## config.mk

```make
export PLATFORM = ihp-sg13g2
export DESIGN_NAME = disp_msg_ctrl
export DESIGN_NICKNAME = d
export VERILOG_FILES = /design/src/rtl/disp_msg_ctrl_pkg.sv /design/src/rtl/disp_scan_timer.sv /design/src/rtl/disp_msg_ctrl.sv
export SDC_FILE = /design/constraint.sdc
export NUM_CORES = 1
export LEC_CHECK = 0
export ABC_CLOCK_PERIOD_IN_PS = 1300
export BUFFER_PORTS_ARGS = -buffer_cell sg13g2_buf_2
export CAP_MARGIN = 20
export CORE_MARGIN = 22
export CORE_UTILIZATION = 38
export DETAILED_ROUTE_END_ITERATION = 10
export SLEW_MARGIN = 30
export SYNTH_ARGS = -nofsm -noshare
export SYNTH_HDL_FRONTEND = slang
export SYNTH_SLANG_ARGS = --single-unit
```

## constraint.sdc

```tcl
create_clock -name clk -period 1.3 [get_ports clk]
set_input_delay 0.13 -clock clk [delete_from_list [all_inputs] [get_ports clk]]
set_output_delay 0.13 -clock clk [all_outputs]
set_load 0.02 [all_outputs]
```

## src/rtl/disp_msg_ctrl_pkg.sv

```systemverilog
// Shared definitions for the 7-seg display/message controller: glyph word layout,
// message state codes, FSM encodings and glyph/digit helpers.
package disp_msg_ctrl_pkg;

    localparam int unsigned DIGITS  = 4;
    localparam int unsigned GLYPH_W = 5;
    localparam int unsigned STATE_W = 4;
    localparam int unsigned IDX_W   = 2;

    localparam logic [GLYPH_W-1:0] GLYPH_BLANK = 5'd31;
    localparam logic [DIGITS-1:0]  AN_OFF      = 4'b1111;

    localparam logic [STATE_W-1:0] ST_HELP = 4'd6;
    localparam logic [STATE_W-1:0] ST_CLR  = 4'd8;
    localparam logic [STATE_W-1:0] ST_ADD  = 4'd9;
    localparam logic [STATE_W-1:0] ST_SUB  = 4'd10;
    localparam logic [STATE_W-1:0] ST_DOT  = 4'd11;
    localparam logic [STATE_W-1:0] ST_DIV  = 4'd12;
    localparam logic [STATE_W-1:0] ST_TEST = 4'd13;

    // d3 is the leftmost digit (bits [19:15])
    typedef struct packed {
        logic [GLYPH_W-1:0] d3;
        logic [GLYPH_W-1:0] d2;
        logic [GLYPH_W-1:0] d1;
        logic [GLYPH_W-1:0] d0;
    } glyph_word_t;

    typedef enum logic [1:0] {
        S_IDLE = 2'd0,
        S_MSG  = 2'd1,
        S_GAP  = 2'd2
    } fsm_e;

    function automatic logic is_msg_state(input logic [STATE_W-1:0] s);
        case (s)
            ST_HELP, ST_CLR, ST_ADD, ST_SUB, ST_DOT, ST_DIV, ST_TEST: return 1'b1;
            default: return 1'b0;
        endcase
    endfunction

    // Scan slot 0 drives the leftmost digit
    function automatic logic [GLYPH_W-1:0] pick_glyph(input glyph_word_t w,
                                                      input logic [IDX_W-1:0] idx);
        case (idx)
            2'd0:    return w.d3;
            2'd1:    return w.d2;
            2'd2:    return w.d1;
            default: return w.d0;
        endcase
    endfunction

    function automatic logic [DIGITS-1:0] digit_enable(input logic [IDX_W-1:0] idx);
        case (idx)
            2'd0:    return 4'b0111;
            2'd1:    return 4'b1011;
            2'd2:    return 4'b1101;
            default: return 4'b1110;
        endcase
    endfunction

endpackage

```

## src/rtl/disp_scan_timer.sv

```systemverilog
// Digit scan timer: SCAN_DIV-cycle slot divider, 2-bit digit index and a one-cycle
// frame_tick registered on the index wrap 3->0.
module disp_scan_timer
    import disp_msg_ctrl_pkg::*;
#(
    parameter int unsigned SCAN_DIV = 50000
) (
    input  logic             clk,
    input  logic             rst,
    output logic [IDX_W-1:0] idx,
    output logic             frame_tick
);

    localparam int unsigned     DIV_W    = (SCAN_DIV > 1) ? $clog2(SCAN_DIV) : 1;
    localparam logic [DIV_W-1:0] DIV_LAST = DIV_W'(SCAN_DIV - 1);

    logic [DIV_W-1:0] div;

    always_ff @(posedge clk) begin
        if (rst) begin
            div        <= '0;
            idx        <= '0;
            frame_tick <= 1'b0;
        end else begin
            frame_tick <= 1'b0;
            if (div == DIV_LAST) begin
                div        <= '0;
                idx        <= idx + IDX_W'(1);
                frame_tick <= (idx == IDX_W'(DIGITS - 1));
            end else begin
                div <= div + DIV_W'(1);
            end
        end
    end

endmodule

```

## src/rtl/disp_msg_ctrl.sv

```systemverilog
// Display owner: shows num_code, or a latched message word for HOLD_CYC cycles followed
// by one blank gap frame. Optional blinking of messages under DISP_MSG_BLINK_EN.
module disp_msg_ctrl
    import disp_msg_ctrl_pkg::*;
#(
    parameter int unsigned SCAN_DIV  = 50000,
    parameter int unsigned HOLD_CYC  = 100000000,
    parameter int unsigned BLINK_DIV = 25000000
) (
    input  logic                 clk,
    input  logic                 rst,
    input  logic [STATE_W-1:0]   state,
    input  logic [19:0]          msg_code,
    input  logic [19:0]          num_code,
    output logic                 busy,
    output logic [DIGITS-1:0]    an,
    output logic [GLYPH_W-1:0]   seg_code,
    output logic                 frame_tick
);

    localparam int unsigned      HOLD_W    = (HOLD_CYC > 1) ? $clog2(HOLD_CYC) : 1;
    localparam logic [HOLD_W-1:0] HOLD_LAST = HOLD_W'(HOLD_CYC - 1);

    logic [IDX_W-1:0]   idx;
    logic [STATE_W-1:0] state_q;
    glyph_word_t        msg_q;
    glyph_word_t        word_c;
    logic [HOLD_W-1:0]  hold;
    logic               trig;
    logic               hold_last;
    logic               blink_off;
    fsm_e               fsm_q;
    fsm_e               fsm_d;

    disp_scan_timer #(
        .SCAN_DIV   (SCAN_DIV)
    ) u_scan (
        .clk        (clk),
        .rst        (rst),
        .idx        (idx),
        .frame_tick (frame_tick)
    );

    // Only an edge into a message state triggers; a steady state never re-shows
    assign trig      = (state != state_q) && is_msg_state(state);
    assign hold_last = (hold == HOLD_LAST);
    assign word_c    = (fsm_q == S_MSG) ? msg_q : glyph_word_t'(num_code);

    always_ff @(posedge clk) begin
        if (rst) begin
            fsm_q   <= S_IDLE;
            state_q <= '0;
            msg_q   <= '0;
            hold    <= '0;
        end else begin
            fsm_q   <= fsm_d;
            state_q <= state;
            if (trig) begin
                msg_q <= glyph_word_t'(msg_code);
                hold  <= '0;
            end else if (fsm_q == S_MSG) begin
                hold  <= hold_last ? '0 : hold + HOLD_W'(1);
            end
        end
    end

    // A trigger wins in every state, including over the gap-ending frame_tick
    always_comb begin
        fsm_d = fsm_q;
        case (fsm_q)
            S_IDLE:  if (trig) fsm_d = S_MSG;
            S_MSG:   if (!trig && hold_last) fsm_d = S_GAP;
            S_GAP: begin
                if (trig)            fsm_d = S_MSG;
                else if (frame_tick) fsm_d = S_IDLE;
            end
            default: fsm_d = S_IDLE;
        endcase
    end

`ifdef DISP_MSG_BLINK_EN
    localparam int unsigned       BLINK_W    = (BLINK_DIV > 1) ? $clog2(BLINK_DIV) : 1;
    localparam logic [BLINK_W-1:0] BLINK_LAST = BLINK_W'(BLINK_DIV - 1);

    logic [BLINK_W-1:0] blink_cnt;
    logic               blink_phase_off;

    always_ff @(posedge clk) begin
        if (rst || trig) begin
            blink_cnt       <= '0;
            blink_phase_off <= 1'b0;
        end else if (fsm_q == S_MSG) begin
            if (blink_cnt == BLINK_LAST) begin
                blink_cnt       <= '0;
                blink_phase_off <= ~blink_phase_off;
            end else begin
                blink_cnt <= blink_cnt + BLINK_W'(1);
            end
        end
    end

    assign blink_off = (fsm_q == S_MSG) && blink_phase_off;
`else
    logic unused_blink_cfg;
    assign unused_blink_cfg = (BLINK_DIV != 0);
    assign blink_off        = 1'b0;
`endif

    // Digit drive lags idx by one cycle
    always_ff @(posedge clk) begin
        if (rst) begin
            an       <= AN_OFF;
            seg_code <= GLYPH_BLANK;
            busy     <= 1'b0;
        end else begin
            busy <= (fsm_d != S_IDLE);
            if ((fsm_q == S_GAP) || blink_off) begin
                an       <= AN_OFF;
                seg_code <= GLYPH_BLANK;
            end else begin
                an       <= digit_enable(idx);
                seg_code <= pick_glyph(word_c, idx);
            end
        end
    end

endmodule

```

# ---- After elaboration in Yosys (flattened, before gate mapping)
# Index checks and enable logic that the tools add are counted.
dict set report totals {
  wordCells 53
  output_inout_bits 11
  register_bits 82
  input_bits 46
}
dict set report classes {
  mux 10
  eq_ne 15
  n_reduce_logical 11
  bitwise 1
  addsub 3
}
# op n
set ops {}
lappend ops {{$add A27 B1 Y27 const B} 1}
lappend ops {{$eq A27 B27 Y1 const B} 1}
lappend ops {{$mux W27} 1}
lappend ops {{$eq A4 B4 Y1 const B} 6}
lappend ops {{$mux W20} 1}
lappend ops {{$add A16 B1 Y16 const B} 1}
lappend ops {{$eq A16 B16 Y1 const B} 1}
lappend ops {{$pmux W5 S3} 1}
lappend ops {{$pmux W4 S3} 1}
lappend ops {{$mux W2} 4}
lappend ops {{$reduce_or A2 Y1} 4}
lappend ops {{$reduce_or A7 Y1} 1}
lappend ops {{$eq A2 B2 Y1 const B} 3}
lappend ops {{$pmux W2 S3} 1}
lappend ops {{$eq A2 B1 Y1 const B} 2}
lappend ops {{$eq A4 B3 Y1 const B} 1}
lappend ops {{$logic_not A2 Y1} 2}
lappend ops {{$ne A4 B4 Y1} 1}
lappend ops {{$add A2 B1 Y2 const B} 1}
lappend ops {{$logic_and A1 B1 Y1} 2}
lappend ops {{$reduce_bool A2 Y1} 1}
lappend ops {{$logic_not A1 Y1} 1}
lappend ops {{$mux W1} 1}
lappend ops {{$not A1 Y1} 1}

# ---- Longest topological paths before layout
# Gate-level depths: netlist of run 1.
dict set report depth {
  depth_word 9
  depth_mapped 7
  mapped_depth_nobuf 5
}

# ---- By module
# Synthesis of run 1 repeated with hierarchy kept, for this count alone.
dict set report hier_totals {
  cells_unflattened 418
  hier_area_um2 7502.4
}
# module seq_area_each_um2 area_per_inst_um2 n_inst cells_each
set modules_own_cells {}
lappend modules_own_cells {disp_msg_ctrl 3086.3 5773.3 1 318}
lappend modules_own_cells {disp_scan_timer 930.8 1729.1 1 100}

# ---- Worst setup path after synthesis of run 1
# No wires, ideal clock.
dict set report synth_timing {
  path_type {register -> register}
  start {reg hold[1]}
  end {reg hold[13]}
  stages_incl_launch_ff 7
  synth_period_minus_slack_ns 1.230
  required_time_ns 1.180
  slack_ns 0.070
  setup_ns 0.120
  path_buffers 1
  arrival_time_ns 1.110
  path_cell_list {dfrbpq_1 nand4_1 nor4_2 buf_8 nand4_1 xor2_1 nor2_2}
}
dict set report synth_between {
  elab_chain_cells 2
  elab_cells_between_ends 3
}
# element line
set synth_rtl {}
lappend synth_rtl {{from (decl)} disp_msg_ctrl.sv:28} ;# logic [HOLD_W-1:0] hold;
lappend synth_rtl {{from (signal assigned)} disp_msg_ctrl.sv:62} ;# hold <= hold_last ? '0 : hold + HOLD_W'(1);
lappend synth_rtl {{$add A27 B1 Y27 or $eq A27 B27 Y1 (tied branches)} {disp_msg_ctrl.sv:62, disp_msg_ctrl.sv:46}}
lappend synth_rtl {{$mux W27 *} disp_msg_ctrl.sv:62}
# Mark *: on every way between the ends. The rest lies on a longest branch, timed or not.
# A chain may end at the register's enable or synchronous reset.

# ---- Worst setup path in the final report of run 1
dict set report layout_timing {
  start {reg hold[22]}
  end {reg hold[23]}
}
# The elaborated chain is that of the path after synthesis.

==> summary.md, run 1 <==
| Metric | Value |
|---|---|
| H-tree Lvls | 4 |
| Initial DRC Count | 99 |
| # setup viols final | 0 |
| Die height | between 150 and 200 µm |
| Commonest non-fill, non-tap cell in the layout | tiehi |
| Mapped cell area | 7354 µm² |
| Layout Area Growth over Synthesis | 30.03% |
| Total Wirelength | ~12 mm |
| Internal Power | roughly 5.5 mW |
| DIE AREA | ~34000 µm² |
| WS Path Type | reg2reg |
| Yosys cell types | 33 |
| Final Critical Period | between 1000 and 1500 ps |
| Min Hold Slack | between 15 and 20 ps |
| Hold WC Path Type | in2reg |
| Ys flop type | dfrbpq_1 |
| Slew Limit Fails | 0 |
| Vias/cell | 5.083 |
| Sw Ratio | 0.1544 |
| Tot GR Track Use | 0.05130 |
| Skew final | ~7.6 ps |
| Post-synthesis sequential area ratio | 0.5463 |
| Worst flop-to-flop path startpoint | hold[22] |
| Fill count | 1058 |
| Power Density | 683.3 nW/µm² |
| Worst-skew pair later-pin latency | 290 ps |
| N_diodes | 0 |
| Sequential Power Share | 0.538 |
| Avg Cell Area, Syn | about 20 µm² |
| Core Footprint | ~19000 µm² |
| First-pass DRT Iterations | 4 |
| IO Pins | 57 |
| CP max FO | 5 |
| Bufs on Longest Clock Path | 2 |
| Buffers added on ports | between 50 and 60 |
| Total CTS buffers | 17 |
| Fmax | roughly 800 MHz |
| Final worst-path cycle share | 0.9583 |
| Placer Congestion | 0.5110 |
| Detailed Place HPWL | a little under 10 mm |
| Final Util | 0.5065 |
| CTS tree | built |
| CTS Root Buffer Type | buf_8 |
| CP arrival | roughly 1400 ps |
| Fraction of layout instances using a drive strength above 1 | 0.1724 |
| Critical Path Source Type | flop |
| Die X | about 180 µm |
| # Max-Cap Violations | 0 |
| Clock power share | 0.413 |
| Reg2reg end | hold[23] |
| Switching pwr | about 1.0 mW |
| Tot Pwr | around 6.5 mW |
| R2R cell count | 6 |
| Vias post-DR | 2948 |
| Largest net degree at the start of global routing | 17 |
| Area after DPL | 8620 µm² |
| Count of state elements after synthesis | 82 |
| Hold Path Sink | msg_q[9] |
| Hold path cells | 3 |
| Max_slew headroom | 0.8655 |
| Final Hold Fails | 0 |
| Core Rows | 36 |
| WP data required | approximately 1500 ps |
| Status | finished with violations |
| Flop-to-flop setup slack | 50 ps |
| GRT overflow | 0 |
| Combinational power share | 0.049 |
| Sink Count | 82 |
| Tapcell Cnt | 0 |
| Final net count | just over 600 |
| Most frequent cells in the layout | tiehi (82), dfrbpq_1 (78), buf_2 (66), nor2_1 (47), buf_1 (42) |
| Vias in the first global route | about 3100 |
| Global-route wire length before repair | between 15 and 20 mm |
| Worst-Margin Slew | about 340 ps |
| DRC Markers | 0 |
| CP Capture Type | flop |
| Yosys Warn Count | 1 |
| Pins over their fanout limit | 1 |
| Initial antenna violation count | 0 |
| Peak VDD IR | 19.49 mV |
| Cells after synthesis | ~370 |
| Clock transition at path regs | about 30 ps |
| LEAKAGE | roughly 640 nW |
| Final instance area | between 9000 and 10000 µm² |
| Initial core utilization | 0.3896 |
| Failing checks | max-fanout violations |
| Worst Hold Launch | msg_code[9] |
| Average wire per standard cell | 21.39 µm |
| Post-route antenna net violation count | 0 |
[metal layers]
| layer | global-route usage | wire, µm | part of all wire | vias up |
|---|---|---|---|---|
| Metal1 | - | - | - | 1669 |
| Metal2 | 0.1339 | 7322 | 0.59 | 1256 |
| Metal3 | 0.07771 | 4919 | 0.40 | 23 |
| Metal4 | 0 | 162 | 0.013 | 0 |
| Metal5 | 0 | 0 | 0 | - |
[flip-flops by register name, indices dropped and copies added, names as in the netlist]
register,flops
u_scan.idx,2
msg_q,20
busy,1
state_q,4
an,4
hold,27
seg_code,5
u_scan.div,16
fsm_q,2
u_scan.frame_tick,1
[metrics by stage]
step | worst slack, ps | setup TNS [ps] | instances
final | 54.16 | 0 | 580
after global routing | -23.11 | -133.2 | 580
after CTS | 18.80 | 0 | 572
after detailed placement | 34.48 | 0 | 539
after global placement | 65.07 | 0 | 539
after floorplan | 69.55 | 0 | 455
[cell type report]
class / count / area, µm² / area share
clock buffer: 17 / 749.3 / 0.07837
clock inverter: 14 / 76.20 / 0.007970
inverter: 6 / 32.66 / 0.003416
multi-input combinational: 269 / 3148 / 0.3292
sequential: 82 / 4024 / 0.4209
tie: 82 / 595.1 / 0.06224
timing repair buffer: 110 / 936.2 / 0.09791
[synth_stat cells, types with 2 or more instances]
library cell   n  area (µm²)
xnor2_1       16       232.2
or2_1          4       36.29
mux2_1        17       308.4
buf_1         13       94.35
xor2_1        31       450.0
and2_1         4       36.29
and3_1         2       25.40
nor2b_1       25       226.8
nand3b_1       3       38.10
nor3_1         4       36.29
inv_1          6       32.66
mux4_1        10       381.0
dfrbpq_1      82        4017
nand4_1       18       196.0
nor4_2         4       87.09
nand3_1       20       181.4
a21oi_1        7       63.50
nor2_2         4       43.55
nor2_1        47       341.1
or4_1          3       43.55
nand2b_1       2       18.14
nand2_1       39       283.0
buf_8          2       47.17
nor4_1         2       21.77
[worst max-delay path, stage by stage (launching register included)]
cell	delay [ps]
dfrbpq_2	200
and4_2	200
nand4_1	170
nor4_2	240
or2_2	170
buf_1	120
nor2_2	50
[power groups by stage]
stage / clock network (mW) / registers, mW / logic [mW]
detailed placement: 0 / 3.55 / 0.313
global route: 2.85 / 3.52 / 0.355
global placement: 0 / 3.54 / 0.311
floorplan: 0 / 3.55 / 0.199
finish: 2.70 / 3.52 / 0.319
CTS: 2.75 / 3.52 / 0.319
[logic make-up (layout without fill, tap and decap cells)]
logic type	Yosys count	count (layout)	synth area share
AOI/OAI and AO/OA	10	10	0.01307
DFF	82	82	0.5463
xor gates and xnor gates	47	47	0.09277
muxes	27	27	0.09376
and+or+nand+nor	185	185	0.2275
buffers and inverters	22	147	0.02566
other	1	82	0.0009869
[what timing repair did]
item                       CTS  global route
resized for setup            0            11
hold buffers                 2             0
hold endpoints to repair     3             0
setup endpoints to repair    0            26
setup buffers                0             8
[worst max-delay path by stage]
stage	startpoint	endpoint	slack, ps	cells past startpoint
floorplan	hold[1]	hold[13]	70	6
global placement	hold[2]	hold[26]	70	7
detailed placement	hold[2]	hold[24]	30	7
CTS	hold[2]	hold[24]	20	7
global route	hold[22]	hold[23]	-20	6
finish	hold[22]	hold[23]	50	6
Note: power is estimated with default switching activity, not from simulation.
==> run 2: changes to the inputs <==
--- a/config.mk
+++ b/config.mk
@@ -6,11 +6,11 @@
 export NUM_CORES = 1
 export LEC_CHECK = 0
 export ABC_CLOCK_PERIOD_IN_PS = 1300
-export BUFFER_PORTS_ARGS = -buffer_cell sg13g2_buf_2
 export CAP_MARGIN = 20
 export CORE_MARGIN = 22
 export CORE_UTILIZATION = 38
 export DETAILED_ROUTE_END_ITERATION = 10
+export DONT_BUFFER_PORTS = 1
 export SLEW_MARGIN = 30
 export SYNTH_ARGS = -nofsm -noshare
 export SYNTH_HDL_FRONTEND = slang
==> summary.md, run 2 (synthesized netlist as in run 1, its figures left out) <==
| Metric | Value |
|---|---|
| CP cell instances | nand4_1 -> buf_1 -> or4_1 -> nor4_2 -> or2_1 -> buf_1 -> nor2_1 (was and4_2 -> nand4_1 -> nor4_2 -> or2_2 -> buf_1 -> nor2_2) |
| R2R cell count | 7 (was 6) |
| # Max-Cap Violations | 0 (unchanged) |
| Vias in the first global route | 2906 (was 3079) |
| Peak VDD IR | 9.048 mV (was 19.49 mV) |
| Cell repeated most along the worst path | buf_1 |
| Largest register FFs | 27 (unchanged) |
| Combinational power share | 0.040 (was 0.049) |
| Crit. Startpoint | hold[7] (was hold[22]) |
| Bufs on Longest Clock Path | 2 (unchanged) |
| Hold WC Path Type | in2reg (unchanged) |
| Slowest-stage cell, CP | or4_1 (was nor4_2) |
| Max stage delay on crit path | 220 ps (was 240 ps) |
| Regs by FF count | hold (27), msg_q (20), u_scan.div (16) (unchanged) |
| CTS tree | built (unchanged) |
| Fraction of layout instances using a drive strength above 1 | 0.07364 (was 0.1724) |
| CP Capture Type | flop (unchanged) |
| Reg2reg end | hold[18] (was hold[23]) |
| Switching pwr | 0.9955 mW (was 1.009 mW) |
| CTS Root Buffer Type | buf_8 (unchanged) |
| Buffers added on ports | 0 (was 56) |
| Layout Area Growth over Synthesis | 23.27% (was 30.03%) |
| Buf/Inv on CP | 2 (was 1) |
| GRT overflow | 0 (unchanged) |
| Placer Congestion | 0.5121 (was 0.5110) |
| Average wire per standard cell | 23.51 µm (was 21.39 µm) |
| LEAKAGE | 665.5 nW (was 635.5 nW) |
| Worst-Margin Slew | 330.3 ps (was 337.4 ps) |
| Final Critical Period | 1236 ps (was 1246 ps) |
| Initial DRC Count | 93 (was 99) |
| Flop-to-flop setup slack | 60 ps (was 50 ps) |
| Worst-skew pair later-pin latency | 290 ps (about the same) |
| Total Wirelength | 12.13 mm (was 12.40 mm) |
| Multi-input logic area | 3141 µm² (was 3148 µm²) |
| Sequential Power Share | 0.544 (was 0.538) |
| Die height | 183.1 µm (unchanged) |
| Internal Power | 5.494 mW (was 5.524 mW) |
| Core Rows | 36 (unchanged) |
| Slew Limit Fails | 0 (unchanged) |
| Final worst-path cycle share | 0.9508 (was 0.9583) |
| IO Pins | 57 (unchanged) |
| CP arrival | 1410 ps (was 1420 ps) |
| Min Hold Slack | 31.38 ps (was 15.64 ps) |
| Power Density | 716.0 nW/µm² (was 683.3 nW/µm²) |
| Critical Path Source Type | flop (unchanged) |
| Worst slack at placement | 42.05 ps (was 34.48 ps) |
| Total placed cells including tap cells | 468 (was 539) |
| Max_slew headroom | 0.8683 (was 0.8655) |
| Clock transition at path regs | 30 ps (about the same) |
| CP max FO | 3 (was 5) |
| # setup viols final | 0 (unchanged) |
| Skew final | 5.650 ps (was 7.626 ps) |
| Register area | 4017 µm² (was 4024 µm²) |
| Final Hold Fails | 0 (unchanged) |
| Final net count | 550 (was 614) |
| Global-route wire length before repair | 18.75 mm (was 19.45 mm) |
| Tapcell Cnt | 0 (unchanged) |
| Die X | 183.1 µm (unchanged) |
| CP delay by family, top | simple AND/OR/NAND/NOR gates (unchanged) |
| Fill count | 1057 (was 1058) |
| H-tree Lvls | 4 (unchanged) |
| Vias post-DR | 2778 (was 2948) |
| Sink Count | 82 (unchanged) |
| Status | finished with violations (unchanged) |
| Tot GR Track Use | 0.04995 (was 0.05130) |
| Largest net degree at the start of global routing | 34 (was 17) |
| Sw Ratio | 0.1534 (was 0.1544) |
| Vias/cell | 5.384 (was 5.083) |
| N_diodes | 0 (unchanged) |
| Post-route worst setup slack | 63.90 ps (was 54.16 ps) |
| Most flop-heavy register | hold (unchanged) |
| RSZ-0062 raised after global routing | yes |
| First-pass DRT Iterations | 4 (unchanged) |
| Initial antenna violation count | 0 (unchanged) |
| Crit path to | hold[18] (was hold[23]) |
| DRC Markers | 0 (unchanged) |
| Pins over their fanout limit | 1 (unchanged) |
| Core Footprint | 18880 µm² (unchanged) |
| WP data required | 1480 ps (about the same) |
| Failing checks | max-fanout violations (unchanged) |
| Detailed Place HPWL | 8.980 mm (was 9.788 mm) |
| Final instance area | 9065 µm² (was 9562 µm²) |
| Area after DPL | 8025 µm² (was 8620 µm²) |
| Final Util | 0.4802 (was 0.5065) |
| DIE AREA | 33530 µm² (unchanged) |
| Post-route antenna net violation count | 0 (unchanged) |
| Clock power share | 0.416 (was 0.413) |
| Crit path depth | 7 (was 6) |
| Total CTS buffers | 17 (unchanged) |
| Most frequent cells in the layout | dfrbpq_1 (82), tiehi (82), nor2_1 (47), nand2_1 (39), xor2_1 (31) (was tiehi (82), dfrbpq_1 (78), buf_2 (66), nor2_1 (47), buf_1 (42)) |
| Initial core utilization | 0.3896 (unchanged) |
| Worst flop-to-flop path startpoint | hold[7] (was hold[22]) |
| Worst Hold Launch | msg_code[11] (was msg_code[9]) |
| WS Path Type | reg2reg (unchanged) |
| Fmax | 809.0 MHz (was 802.7 MHz) |
| Non-Filler Instances | 516 (was 580) |
## run 2: final cells by class
class                      instances  area share
tie                               82     0.06565
timing repair buffer              46     0.05004
clock inverter                    14    0.008407
multi-input combinational        269      0.3465
inverter                           6    0.003603
sequential                        82      0.4432
clock buffer                      17     0.08267
## run 2: stage by stage
| step | setup TNS, ps | power (mW) |
|---|---|---|
| after floorplan | 0 | 3.747 |
| after global placement | 0 | 3.784 |
| final | 0 | 6.490 |
| after detailed placement | 0 | 3.789 |
| after global routing | -45.55 | 6.667 |
| after CTS | 0 | 6.541 |
## run 2: worst min path at each step
stage	slack, ps	depth (start not counted)	to
floorplan	220	1	state_q[0]
global placement	200	1	state_q[0]
detailed placement	200	1	state_q[2]
CTS	7	2	msg_q[11]
global route	4	2	msg_q[11]
finish	30	2	msg_q[11]
## run 2: layer usage
| layer | up-vias | global-route usage | routed length (µm) |
|---|---|---|---|
| Metal1 | 1540 | - | - |
| Metal2 | 1205 | 0.1321 | 7022 |
| Metal3 | 33 | 0.07378 | 4970 |
| Metal4 | 0 | 0.0006749 | 140 |
| Metal5 | - | 0 | 0 |
## run 2: power groups by stage
| stage | clock network, mW | registers (mW) | logic [mW] |
|---|---|---|---|
| 4_1_cts | 2.75 | 3.53 | 0.256 |
| 5_1_grt | 2.84 | 3.54 | 0.292 |
| 6_report | 2.70 | 3.53 | 0.261 |
| 3_5_place_dp | 0 | 3.56 | 0.227 |
| 2_1_floorplan | 0 | 3.55 | 0.199 |
| 3_3_place_gp | 0 | 3.56 | 0.224 |
## run 2: repair_timing
item | in CTS | in global routing
endpoints found under the hold margin | 33 | 0
setup buffers | 0 | 2
hold buffers | 9 | 0
resized for setup | 0 | 4
setup endpoints to repair | 0 | 18
==> run 3: changes to the inputs <==
--- a/config.mk
+++ b/config.mk
@@ -5,10 +5,11 @@
 export SDC_FILE = /design/constraint.sdc
 export NUM_CORES = 1
 export LEC_CHECK = 0
-export ABC_CLOCK_PERIOD_IN_PS = 1300
+export ABC_CLOCK_PERIOD_IN_PS = 1100
 export CAP_MARGIN = 20
 export CORE_MARGIN = 22
 export CORE_UTILIZATION = 38
+export CTS_CLUSTER_SIZE = 7
 export DETAILED_ROUTE_END_ITERATION = 10
 export DONT_BUFFER_PORTS = 1
 export SLEW_MARGIN = 30
==> constraint.sdc (replaced) <==
create_clock -name clk -period 1.1 [get_ports clk]
set_input_delay 0.11 -clock clk [delete_from_list [all_inputs] [get_ports clk]]
set_output_delay 0.11 -clock clk [all_outputs]
set_load 0.02 [all_outputs]
==> summary.md, run 3 (synthesized netlist as in run 1, its figures left out) <==
| Metric | Value |
|---|---|
| Vias in the first global route | 3113 (was 2906) |
| Final worst-path cycle share | 1.122 (was 0.9508) |
| Area after DPL | 8332 µm² (was 8025 µm²) |
| Largest net degree at the start of global routing | 34 (unchanged) |
| Grt Metal3 use | 0.07575 (was 0.07378) |
| Total placed cells including tap cells | 500 (was 468) |
| WS Path Type | reg2reg (unchanged) |
| Initial core utilization | 0.3896 (unchanged) |
| Final instance area | 9720 µm² (was 9065 µm²) |
| Non-Filler Instances | 564 (was 516) |
| LEAKAGE | 637.1 nW (was 665.5 nW) |
| Hold WC Path Type | in2reg (unchanged) |
| # setup viols final | 24 (was 0) |
| Max stage delay on crit path | 180 ps (was 220 ps) |
| Sink Count | 82 (unchanged) |
| CP arrival | 1400 ps (was 1410 ps) |
| Placer Congestion | 0.5148 (was 0.5121) |
| Vias/cell | 5.280 (was 5.384) |
| CP cell instances | nand4_1 -> buf_4 -> nor4_2 -> buf_2 -> nand4_1 -> or2_1 -> a21oi_2 (was nand4_1 -> buf_1 -> or4_1 -> nor4_2 -> or2_1 -> buf_1 -> nor2_1) |
| Buf/Inv on CP | 2 (unchanged) |
| Post-route antenna net violation count | 0 (unchanged) |
| Most frequent cells in the layout | tiehi (82), dfrbpq_1 (75), buf_1 (50), nor2_1 (40), nand2_1 (35) (was dfrbpq_1 (82), tiehi (82), nor2_1 (47), nand2_1 (39), xor2_1 (31)) |
| CP delay by family, top | simple AND/OR/NAND/NOR gates (unchanged) |
| RSZ-0062 raised after global routing | yes (unchanged) |
| Regs by FF count | hold (27), msg_q (20), u_scan.div (16) (unchanged) |
| Detailed Place HPWL | 9.329 mm (was 8.980 mm) |
| Post-route worst setup slack | -134.7 ps (was 63.90 ps) |
| Global-route wire length before repair | 19.84 mm (was 18.75 mm) |
| Total CTS buffers | 17 (unchanged) |
| Tapcell Cnt | 0 (unchanged) |
| Peak VDD IR | 12.13 mV (was 9.048 mV) |
| Max_slew headroom | 0.8734 (was 0.8683) |
| WP data required | 1270 ps (was 1480 ps) |
| CP Capture Type | flop (unchanged) |
| DIE AREA | 33530 µm² (unchanged) |
| Final Hold Fails | 0 (unchanged) |
| CTS tree | built (unchanged) |
| GRT overflow | 0 (unchanged) |
| Commonest non-fill, non-tap cell in the layout | tiehi |
| # Max-Cap Violations | 0 (unchanged) |
| IO Pins | 57 (unchanged) |
| Skew final | 9.589 ps (was 5.650 ps) |
| CP max FO | 6 (was 3) |
| Slowest-stage cell, CP | dfrbpq_1 (was or4_1) |
| First-pass DRT Iterations | 4 (unchanged) |
| Largest register FFs | 27 (unchanged) |
| Final Critical Period | 1235 ps (was 1236 ps) |
| Final net count | 598 (was 550) |
| CTS Root Buffer Type | buf_8 (unchanged) |
| Metal4 usage | 0 (was 0.0006749) |
| Total Wirelength | 12.95 mm (was 12.13 mm) |
| Failing checks | max-fanout violations, negative setup slack (was max-fanout violations) |
| Core Footprint | 18880 µm² (unchanged) |
| Cell repeated most along the worst path | nand4_1 (was buf_1) |
| Die X | 183.1 µm (unchanged) |
| H-tree Lvls | 4 (unchanged) |
| Metal4 WL post-DR | 105 µm (was 140 µm) |
| Metal2 Track Usage GR | 0.1417 (was 0.1321) |
| Buffers added on ports | 0 (unchanged) |
| Initial antenna violation count | 0 (unchanged) |
| Core Rows | 36 (unchanged) |
| Clock transition at path regs | 30 ps (about the same) |
| Die height | 183.1 µm (unchanged) |
| Worst-skew pair later-pin latency | 290 ps (about the same) |
| Initial DRC Count | 93 (unchanged) |
| Bufs on Longest Clock Path | 2 (unchanged) |
| Power Density | 797.7 nW/µm² (was 716.0 nW/µm²) |
| Fraction of layout instances using a drive strength above 1 | 0.1489 (was 0.07364) |
| Tot GR Track Use | 0.05245 (was 0.04995) |
| Layout Area Growth over Synthesis | 32.17% (was 23.27%) |
| Slew Limit Fails | 0 (unchanged) |
| Average wire per standard cell | 22.95 µm (was 23.51 µm) |
| N_diodes | 0 (unchanged) |
| Most flop-heavy register | hold (unchanged) |
| Worst-Margin Slew | 317.4 ps (was 330.3 ps) |
| Vias post-DR | 2978 (was 2778) |
| Fmax | 809.9 MHz (was 809.0 MHz) |
| Most Crowded Layer GR | Metal2 (unchanged) |
| Metal3 wire len | 4.968 mm (was 4.970 mm) |
| Critical Path Source Type | flop (unchanged) |
| Metal2 WL | 7.871 mm (was 7.022 mm) |
| Pins over their fanout limit | 1 (unchanged) |
| DRC Markers | 0 (unchanged) |
| Status | finished with violations (unchanged) |
==> run 3: final timing paths <==
path	from	end	slack, ps	cells after the start
max	hold[7]	hold[24]	-130	7
min	msg_code[17]	msg_q[17]	20	2
max reg2reg	hold[7]	hold[24]	-130	7
min reg2reg	msg_q[4]	msg_q[4]	300	2
==> run 3: through the flow <==
step           hold WS [ps]  utilization  TNS [ps]  setup slack, ps  power [mW]
4_1_cts               3.274       0.5060     -1670           -121.5       7.766
5_1_grt               3.988       0.5149     -4338           -233.0       7.962
3_3_place_gp          179.9       0.4414    -717.8           -74.02       4.490
2_1_floorplan         200.1            -    -819.5           -99.45       4.430
6_report              21.28       0.5149     -1468           -134.7       7.753
3_5_place_dp          179.7       0.4414     -1148           -96.30       4.494
==> run 3: power by group <==
group / internal [mW] / switching [mW]
clock network: 2.21 / 0.998
registers: 4.13 / 0.0433
logic: 0.201 / 0.173
total: 6.54 / 1.21
==> run 3: layout make-up <==
type | instances | area (µm²)
Sequential cell | 82 | 4030
Fill cell | 1027 | 9157
Multi-Input combinational cell | 269 | 3235
Tie cell | 82 | 595.1
Clock buffer | 17 | 749.3
Inverter | 6 | 32.66
Timing Repair Buffer | 94 | 1002
Clock inverter | 14 | 76.20
==> run 3: repair_timing <==
item	in CTS	in global routing
resized for setup	15	24
setup buffers	11	4
hold buffers	14	0
endpoints found under the hold margin	33	0
pin swaps	21	20
endpoints found under the setup margin	33	59
==> run 3: per-layer routing <==
layer | up-vias | share of wire
Metal2 | 1309 | 0.61
Metal4 | 0 | 0.0081
Metal3 | 31 | 0.38
Metal5 | - | 0
Metal1 | 1638 | -
==> run 3: worst reg2reg max path, stage by stage, from the launching register on <==
cell and delay, ps:
dfrbpq_1 180, nand4_1 140, buf_4 120, nor4_2 180, buf_2 150, nand4_1 100, or2_1 160, a21oi_2 80
